===== src/rtl/idct_pkg.sv =====
`default_nettype none
// ============================================================================
//  Module   : idct_pkg
//  Purpose  : Shared constants and types for the 8-point 1-D inverse DCT.
//             Holds the data/coefficient/accumulator widths, the FSM state
//             encoding, the 32-entry MAC schedule table and the default
//             cosine coefficient values C0..C7.
//  Ports    : none (package)
//  Revision : 1.0  initial release
// ============================================================================
package idct_pkg;

    localparam int IDCT_DW = 16;   // Q11.4 samples
    localparam int IDCT_CW = 16;   // Q0.15 coefficients
    localparam int IDCT_AW = 36;   // 32-bit product plus 4 guard bits

    typedef enum logic [1:0] {
        ST_IDLE  = 2'd0,
        ST_RUN   = 2'd1,
        ST_FLUSH = 2'd2,
        ST_DONE  = 2'd3
    } state_t;

    // One schedule step: subtract flag, coefficient index, input sample index.
    typedef struct packed {
        logic       sub;
        logic [2:0] cidx;
        logic [2:0] xidx;
    } tbl_entry_t;

    function automatic tbl_entry_t te(input logic s, input logic [2:0] c,
                                      input logic [2:0] x);
        tbl_entry_t r;
        r.sub  = s;
        r.cidx = c;
        r.xidx = x;
        return r;
    endfunction

    // Indexed by counter {pair[1:0], term[2:0]}. Terms 0..3 build the even
    // sum from X0/X2/X4/X6, terms 4..7 the odd sum from X1/X3/X5/X7.
    localparam tbl_entry_t [0:31] IDCT_TBL = {
        // pair 0: n=0 / n=7
        te(1'b0, 3'd4, 3'd0), te(1'b0, 3'd2, 3'd2), te(1'b0, 3'd4, 3'd4), te(1'b0, 3'd6, 3'd6),
        te(1'b0, 3'd1, 3'd1), te(1'b0, 3'd3, 3'd3), te(1'b0, 3'd5, 3'd5), te(1'b0, 3'd7, 3'd7),
        // pair 1: n=1 / n=6
        te(1'b0, 3'd4, 3'd0), te(1'b0, 3'd6, 3'd2), te(1'b1, 3'd4, 3'd4), te(1'b1, 3'd2, 3'd6),
        te(1'b0, 3'd3, 3'd1), te(1'b1, 3'd7, 3'd3), te(1'b1, 3'd1, 3'd5), te(1'b1, 3'd5, 3'd7),
        // pair 2: n=2 / n=5
        te(1'b0, 3'd4, 3'd0), te(1'b1, 3'd6, 3'd2), te(1'b1, 3'd4, 3'd4), te(1'b0, 3'd2, 3'd6),
        te(1'b0, 3'd5, 3'd1), te(1'b1, 3'd1, 3'd3), te(1'b0, 3'd7, 3'd5), te(1'b0, 3'd3, 3'd7),
        // pair 3: n=3 / n=4
        te(1'b0, 3'd4, 3'd0), te(1'b1, 3'd2, 3'd2), te(1'b0, 3'd4, 3'd4), te(1'b1, 3'd6, 3'd6),
        te(1'b0, 3'd7, 3'd1), te(1'b1, 3'd5, 3'd3), te(1'b0, 3'd3, 3'd5), te(1'b1, 3'd1, 3'd7)
    };

    // Ck = 0.5*cos(k*pi/16) in Q0.15; C0 carries the C4 value.
    localparam logic [0:7][IDCT_CW-1:0] COS_DEFAULT = {
        16'h2D41, 16'h3EC5, 16'h3B21, 16'h3537,
        16'h2D41, 16'h238E, 16'h187E, 16'h0C7C
    };

endpackage
`default_nettype wire


===== src/rtl/idct_mac.sv =====
`default_nettype none
// ============================================================================
//  Module   : idct_mac
//  Purpose  : Time-shared multiply-accumulate for the 1-D IDCT. One signed
//             DW x CW product per cycle, registered, then added to or
//             subtracted from the even (terms 0..3) or odd (terms 4..7)
//             accumulator. The first term of each half reloads its
//             accumulator instead of adding, which clears it per pair.
//  Ports    : clk, rst_n      clock / async active-low reset
//             valid_i         a schedule step is being issued this cycle
//             sub_i           subtract the product instead of adding it
//             term_i, pair_i  schedule position of the issued step
//             a_i, b_i        sample (Q11.4) and coefficient (Q0.15)
//             e_d_o, o_d_o    next-state even/odd sums (include current step)
//             fin_o, pair_o   last term of a pair is being accumulated
//  Revision : 1.0  initial release
// ============================================================================
module idct_mac #(
    parameter int DW = 16,
    parameter int CW = 16,
    parameter int AW = 36
) (
    input  logic                 clk,
    input  logic                 rst_n,
    input  logic                 valid_i,
    input  logic                 sub_i,
    input  logic [2:0]           term_i,
    input  logic [1:0]           pair_i,
    input  logic signed [DW-1:0] a_i,
    input  logic signed [CW-1:0] b_i,
    output logic signed [AW-1:0] e_d_o,
    output logic signed [AW-1:0] o_d_o,
    output logic                 fin_o,
    output logic [1:0]           pair_o
);

    localparam int PW = DW + CW;

    logic signed [PW-1:0] w_a;
    logic signed [PW-1:0] w_b;
    logic signed [PW-1:0] w_prod;
    logic signed [PW-1:0] prod_q;
    logic                 vld_q;
    logic                 sub_q;
    logic [2:0]           term_q;
    logic [1:0]           pair_q;

    logic signed [AW-1:0] w_prod_ext;
    logic signed [AW-1:0] w_addend;
    logic signed [AW-1:0] e_q;
    logic signed [AW-1:0] e_d;
    logic signed [AW-1:0] o_q;
    logic signed [AW-1:0] o_d;

    assign w_a    = PW'(a_i);
    assign w_b    = PW'(b_i);
    assign w_prod = w_a * w_b;

    assign w_prod_ext = AW'(prod_q);
    assign w_addend   = sub_q ? -w_prod_ext : w_prod_ext;

    always_comb begin
        e_d = e_q;
        o_d = o_q;
        if (vld_q) begin
            if (!term_q[2]) begin
                e_d = ((term_q[1:0] == 2'd0) ? '0 : e_q) + w_addend;
            end else begin
                o_d = ((term_q[1:0] == 2'd0) ? '0 : o_q) + w_addend;
            end
        end
    end

    always_ff @(posedge clk or negedge rst_n) begin
        if (!rst_n) begin
            prod_q <= '0;
            vld_q  <= 1'b0;
            sub_q  <= 1'b0;
            term_q <= '0;
            pair_q <= '0;
            e_q    <= '0;
            o_q    <= '0;
        end else begin
            prod_q <= w_prod;
            vld_q  <= valid_i;
            sub_q  <= sub_i;
            term_q <= term_i;
            pair_q <= pair_i;
            e_q    <= e_d;
            o_q    <= o_d;
        end
    end

    assign e_d_o  = e_d;
    assign o_d_o  = o_d;
    assign fin_o  = vld_q && (term_q == 3'd7);
    assign pair_o = pair_q;

endmodule
`default_nettype wire


===== src/rtl/idct_1d.sv =====
`default_nettype none
// ============================================================================
//  Module   : idct_1d
//  Purpose  : 8-point 1-D inverse DCT, Q11.4 in / Q11.4 out, using even/odd
//             decomposition and a single time-shared multiplier (32 MAC
//             cycles per transform, 35 cycles start-to-start).
//  Config   : IDCT_SAT_EN  defined   -> out-of-range results clamp to
//                                       0x7FFF / 0x8000
//                          undefined -> low DW bits kept (wrap-around)
//  Ports    : clk, clr_n          clock / async active-low reset
//             coef_in/sel/we      cosine coefficient bank write (idle only)
//             start, X0..X7       begin transform; inputs sampled on start
//             busy, done          in progress / one-cycle results-valid pulse
//             x0..x7              spatial-domain results
//  Revision : 1.0  initial release
// ============================================================================
module idct_1d
    import idct_pkg::*;
#(
    parameter int DW = IDCT_DW,
    parameter int CW = IDCT_CW,
    parameter int AW = IDCT_AW
) (
    input  logic          clk,
    input  logic          clr_n,
    input  logic [CW-1:0] coef_in,
    input  logic [2:0]    coef_sel,
    input  logic          coef_we,
    input  logic          start,
    input  logic [DW-1:0] X0,
    input  logic [DW-1:0] X1,
    input  logic [DW-1:0] X2,
    input  logic [DW-1:0] X3,
    input  logic [DW-1:0] X4,
    input  logic [DW-1:0] X5,
    input  logic [DW-1:0] X6,
    input  logic [DW-1:0] X7,
    output logic          busy,
    output logic          done,
    output logic [DW-1:0] x0,
    output logic [DW-1:0] x1,
    output logic [DW-1:0] x2,
    output logic [DW-1:0] x3,
    output logic [DW-1:0] x4,
    output logic [DW-1:0] x5,
    output logic [DW-1:0] x6,
    output logic [DW-1:0] x7
);

    // Product carries 19 fraction bits; dropping CW-1 leaves Q11.4.
    localparam int                   FRAC_SHIFT = CW - 1;
    localparam logic signed [AW-1:0] RND_HALF   = AW'(2 ** (CW - 2));
`ifdef IDCT_SAT_EN
    localparam logic signed [AW-1:0] SAT_MAX    = AW'(2 ** (DW - 1) - 1);
    localparam logic signed [AW-1:0] SAT_MIN    = -SAT_MAX - AW'(1);
`endif

    state_t               state_q;
    state_t               state_d;
    logic [4:0]           cnt_q;
    logic [4:0]           cnt_d;
    logic [CW-1:0]        coef_q [0:7];
    logic signed [DW-1:0] xin_q  [0:7];
    logic [DW-1:0]        xo_q   [0:7];

    logic                 w_idle;
    logic                 w_accept;
    tbl_entry_t           w_ent;
    logic signed [AW-1:0] w_e_d;
    logic signed [AW-1:0] w_o_d;
    logic                 w_fin;
    logic [1:0]           w_pair;
    logic [2:0]           w_lo_idx;
    logic [2:0]           w_hi_idx;

    assign w_idle   = (state_q == ST_IDLE);
    assign w_accept = w_idle && start;
    assign w_ent    = IDCT_TBL[cnt_q];

    // Round half up, then narrow to DW (clamp or wrap per build option).
    function automatic logic [DW-1:0] rnd_narrow(input logic signed [AW-1:0] v);
        logic signed [AW-1:0] r;
        r = (v + RND_HALF) >>> FRAC_SHIFT;
`ifdef IDCT_SAT_EN
        if (r > SAT_MAX) begin
            return {1'b0, {(DW-1){1'b1}}};
        end else if (r < SAT_MIN) begin
            return {1'b1, {(DW-1){1'b0}}};
        end else begin
            return DW'(r);
        end
`else
        return DW'(r);
`endif
    endfunction

    // ------------------------------------------------------------------
    // Sequencer: 32 RUN cycles issue the schedule, FLUSH drains the
    // product register so pair 3 can be written, DONE pulses done.
    // ------------------------------------------------------------------
    always_comb begin
        state_d = state_q;
        cnt_d   = cnt_q;
        case (state_q)
            ST_IDLE: begin
                if (start) begin
                    state_d = ST_RUN;
                    cnt_d   = 5'd0;
                end
            end
            ST_RUN: begin
                cnt_d = cnt_q + 5'd1;
                if (cnt_q == 5'd31) begin
                    state_d = ST_FLUSH;
                end
            end
            ST_FLUSH: state_d = ST_DONE;
            ST_DONE:  state_d = ST_IDLE;
            default:  state_d = ST_IDLE;
        endcase
    end

    always_ff @(posedge clk or negedge clr_n) begin
        if (!clr_n) begin
            state_q <= ST_IDLE;
            cnt_q   <= '0;
        end else begin
            state_q <= state_d;
            cnt_q   <= cnt_d;
        end
    end

    // Coefficient bank; writes are only honoured while idle, so a write
    // coinciding with an accepted start is visible to that transform.
    always_ff @(posedge clk or negedge clr_n) begin
        if (!clr_n) begin
            for (int i = 0; i < 8; i++) begin
                coef_q[i] <= '0;
            end
        end else if (coef_we && w_idle) begin
            coef_q[coef_sel] <= coef_in;
        end
    end

    // Input latch
    always_ff @(posedge clk or negedge clr_n) begin
        if (!clr_n) begin
            for (int i = 0; i < 8; i++) begin
                xin_q[i] <= '0;
            end
        end else if (w_accept) begin
            xin_q[0] <= X0;
            xin_q[1] <= X1;
            xin_q[2] <= X2;
            xin_q[3] <= X3;
            xin_q[4] <= X4;
            xin_q[5] <= X5;
            xin_q[6] <= X6;
            xin_q[7] <= X7;
        end
    end

    idct_mac #(
        .DW (DW),
        .CW (CW),
        .AW (AW)
    ) u_mac (
        .clk     (clk),
        .rst_n   (clr_n),
        .valid_i (state_q == ST_RUN),
        .sub_i   (w_ent.sub),
        .term_i  (cnt_q[2:0]),
        .pair_i  (cnt_q[4:3]),
        .a_i     (xin_q[w_ent.xidx]),
        .b_i     (coef_q[w_ent.cidx]),
        .e_d_o   (w_e_d),
        .o_d_o   (w_o_d),
        .fin_o   (w_fin),
        .pair_o  (w_pair)
    );

    assign w_lo_idx = {1'b0, w_pair};
    assign w_hi_idx = 3'd7 - w_lo_idx;

    // Results are taken from the accumulators' next state so the final
    // odd term is included on the same edge it is accumulated.
    always_ff @(posedge clk or negedge clr_n) begin
        if (!clr_n) begin
            for (int i = 0; i < 8; i++) begin
                xo_q[i] <= '0;
            end
        end else if (w_fin) begin
            xo_q[w_lo_idx] <= rnd_narrow(w_e_d + w_o_d);
            xo_q[w_hi_idx] <= rnd_narrow(w_e_d - w_o_d);
        end
    end

    assign busy = !w_idle;
    assign done = (state_q == ST_DONE);
    assign x0   = xo_q[0];
    assign x1   = xo_q[1];
    assign x2   = xo_q[2];
    assign x3   = xo_q[3];
    assign x4   = xo_q[4];
    assign x5   = xo_q[5];
    assign x6   = xo_q[6];
    assign x7   = xo_q[7];

endmodule
`default_nettype wire

===== config.mk =====
export PLATFORM = ihp-sg13g2
export DESIGN_NAME = idct_1d
export DESIGN_NICKNAME = d
export VERILOG_FILES = /design/src/rtl/idct_pkg.sv /design/src/rtl/idct_mac.sv /design/src/rtl/idct_1d.sv
export SDC_FILE = /design/constraint.sdc
export NUM_CORES = 2
export LEC_CHECK = 0
export ABC_AREA = 1
export BUFFER_PORTS_ARGS = -buffer_cell sg13g2_buf_2
export CAP_MARGIN = 20
export CORE_ASPECT_RATIO = 0.9
export CORE_MARGIN = 17
export CORE_UTILIZATION = 35
export CTS_CLUSTER_SIZE = 8
export DETAILED_ROUTE_END_ITERATION = 10
export GPL_TIMING_DRIVEN = 0
export HOLD_SLACK_MARGIN = 0.12
export PLACE_DENSITY = 0.57
export SETUP_SLACK_MARGIN = 0.4
export SKIP_CTS_REPAIR_TIMING = 1
export SYNTH_ARGS = -nofsm -noshare
export SYNTH_HDL_FRONTEND = slang
export SYNTH_SLANG_ARGS = --single-unit

===== constraint.sdc =====
create_clock -name clk -period 4.7 [get_ports clk]
set_input_delay 0.235 -clock clk [delete_from_list [all_inputs] [get_ports clk]]
set_output_delay 0.235 -clock clk [all_outputs]
set_load 0.03 [all_outputs]

==> summary.txt <==
Outcome
  • Status: complete, but fails checks
  • Failing checks: fanout limit, setup timing

Route
  • DRT Metal2 WL: 88.9 mm
  • Antenna viol nets, final: 0
  • Remaining DRCs: 0
  • WL Metal4: 5.82 mm
  • DRT Wirelength: 170 mm
  • Initial DRC Count: 2055
  • DR vias/cell: 5.89
  • Drt pass-1 iters: 7
  • Routed vias: 36369
  • Metal3 WL: 75.1 mm
  • Wirelength per Cell: 27.5 µm

Die
  • Height of the chip: 457 µm
  • Die outline width: 504 µm
  • TAP cells: 0
  • Die area: 231000 µm²
  • Std-Cell Rows: 111
  • # IOs: 281
  • CORE AREA: 197000 µm²
  • Initial core utilization: 0.353

Final layout
  • Post-layout nets: 6328
  • Area delta synth->final: 20.9%
  • FF/Latch Area: 24100 µm²
  • FILL cells: 12234
  • Ant diodes: 0
  • Multi-input gate area: 39200 µm²
  • Fraction of layout cells with a size suffix above 1: 0.166
  • Fin cells: 6178

Worst setup path
  • Slowest cell on the critical path: xor2_1
  • Startpoint Class: flip-flop
  • Crit path capture type: flip-flop
  • Critical Path AT: 5.62 ns
  • Crit Path Max Fanout: 8
  • Setup CP Type: flip-flop to flip-flop
  • Worst path required time: 4.93 ns
  • CP max stage delay: 0.19 ns
  • Crit-path most repeated cell: buf_16

Clocking
  • Reg clk slew, reported paths: 0.03 ns
  • Sink Count: 491
  • Worst skew pair latency: 0.35 ns
  • CTS max path bufs: 3
  • Root Driver: buf_16
  • CTS H-tree lvls: 4
  • CTS buffer count: 79
  • CTS tree: done

STA
  • Final hold viol count: 0
  • Fmax: 186 MHz
  • Relative slew slack: 0.800
  • Final setup fails: 17
  • Pins Over Slew Limit: 0
  • Max-fanout violation count: 1
  • RSZ-0062 raised after global routing: true
  • Worst-margin pin slew: 0.501 ns
  • Worst Skew: 0.0188 ns
  • Final worst slack: -0.689 ns
  • Fin crit period: 5.39 ns
  • Final period util: 1.15

Synthesis
  • Yosys cell types: 37
  • Avg Cell Area, Syn: 13.5 µm²
  • Ys Warns: 1
  • Sequential fraction of the synthesis area: 0.345
  • Synth Flop Type: dfrbpq_1
  • Synthesized area: 69700 µm²
  • Synth Instances: 5153
  • Register bit count reported by yosys: 491
  • Syn Nets: 5304

Place
  • HPWL after DPL: 134 mm
  • Dpl ws: -2.45 ns
  • Gpl congestion: 0.471
  • Post-Place Cells: 5694
  • I/O Buffers: 279

Global routing
  • Total grt overflow: 0
  • Vias in the first global route: 34901
  • First-pass GRT wire length: 245 mm
  • Largest net degree at the start of global routing: 17
  • Initial antenna violation count: 0
  • Total track usage: 0.0899

Flow run
  • Max Cap Viol: 0

Hold path
  • HP Class: flip-flop to flip-flop
[metal layers]
layer / global-route usage / part of all wire
Metal5: 0 / 0.00025
Metal4: 0.000794 / 0.034
Metal2: 0.215 / 0.52
Metal3: 0.150 / 0.44
[kinds of logic after synthesis]
logic type             count (synthesis)  synth area share
multiplexers                         102            0.0266
flip-flops                           491             0.345
AO/OA/AOI/OAI                        873             0.121
buffers and inverters                744             0.103
XOR/XNOR                             618             0.129
AND/OR/NAND/NOR                     2325             0.275
[state kept, by name (all words and copies together), names as in the netlist, 31 cells and up]
| name | cells |
|---|---|
| xin_q | 128 |
| u_mac.o_q | 31 |
| u_mac.e_q | 31 |
| coef_q | 128 |
| u_mac.prod_q | 31 |
[placed cells by master, fill, tap and decap left out, types with 8 or more instances in the layout]
master           n
o21ai_1        334
nand2b_1       178
nand2b_2        10
a221oi_1        17
nand4_1          8
buf_8           55
nor2b_1        126
buf_1          531
nand2_1        768
buf_2          373
dlygate4sd3_1  140
dfrbpq_1       485
nand2_2        190
nor3_1          42
a21o_1          89
nand3b_1        25
a21oi_1        340
a21oi_2         71
mux2_1         102
inv_4           12
nor3_2           9
xnor2_1        333
a22oi_1         22
inv_1          431
nor2b_2         24
nor2_2          45
buf_16         147
nor2_1         494
buf_4           56
inv_2           21
xor2_1         285
and2_1          74
nand3_1        317
[synth_stat cells, types with 77 or more instances]
cell      instances  area (µm²)
xor2_1          285        4140
and2_1           77         699
nor2b_1         137        1240
nand2_2         118        1280
xnor2_1         333        4830
dfrbpq_1        491       24100
buf_1           117         849
mux2_1          102        1850
nand2b_1        182        1650
a21oi_1         399        3620
inv_1           438        2380
nor2_1          514        3730
nand2_1         840        6100
nand3_1         317        2880
o21ai_1         334        3030
a21o_1           89        1130
[path summary, 6_finish.rpt]
kind / slack (ns) / start / end / cells after the start
hold / removal: 0.22 / cnt_q[2] / u_mac.term_q[2] / 0
min in group asynchronous: 0.69 / clr_n / u_mac.o_q[28] / 3
max in group asynchronous: 3.05 / clr_n / coef_q[52] / 6
setup reg to reg: -0.69 / cnt_q[0] / u_mac.prod_q[30] / 56
hold reg to reg: 0.22 / cnt_q[2] / u_mac.term_q[2] / 0
setup / recovery: -0.69 / cnt_q[0] / u_mac.prod_q[30] / 56
[area by class of cell]
| type | count | share of cell area |
|---|---|---|
| Timing Repair Buffer | 943 | 0.116 |
| Buffer | 277 | 0.0573 |
| Sequential cell | 491 | 0.286 |
| Inverter | 467 | 0.0322 |
| Multi-Input combinational cell | 3918 | 0.465 |
| Clock buffer | 82 | 0.0442 |
[critical path, delay by kind of cell, from the launching register on]
| kind | cells | cell delay [ns] |
|---|---|---|
| simple gates | 24 | 1.68 |
| xor+xnor | 9 | 1.40 |
| flops | 1 | 0.18 |
| compound gates | 3 | 0.38 |
| buf+inv | 20 | 1.64 |
[per-stage QoR]
step | setup TNS (ns) | hold slack [ns] | instance area, µm² | util
after floorplan | 0 | 0.212 | 69700 | -
after global placement | -1124.31 | 0.215 | 72200 | 0.366
after detailed placement | -59.45 | 0.215 | 74100 | 0.376
after CTS | -56.77 | -0.0329 | 77800 | 0.395
after global routing | -19.93 | 0.120 | 84200 | 0.427
final | -5.85 | 0.217 | 84200 | 0.427
Power is not shown: default switching activity piles up to over one toggle a cycle in this logic, so the estimate is an artifact.
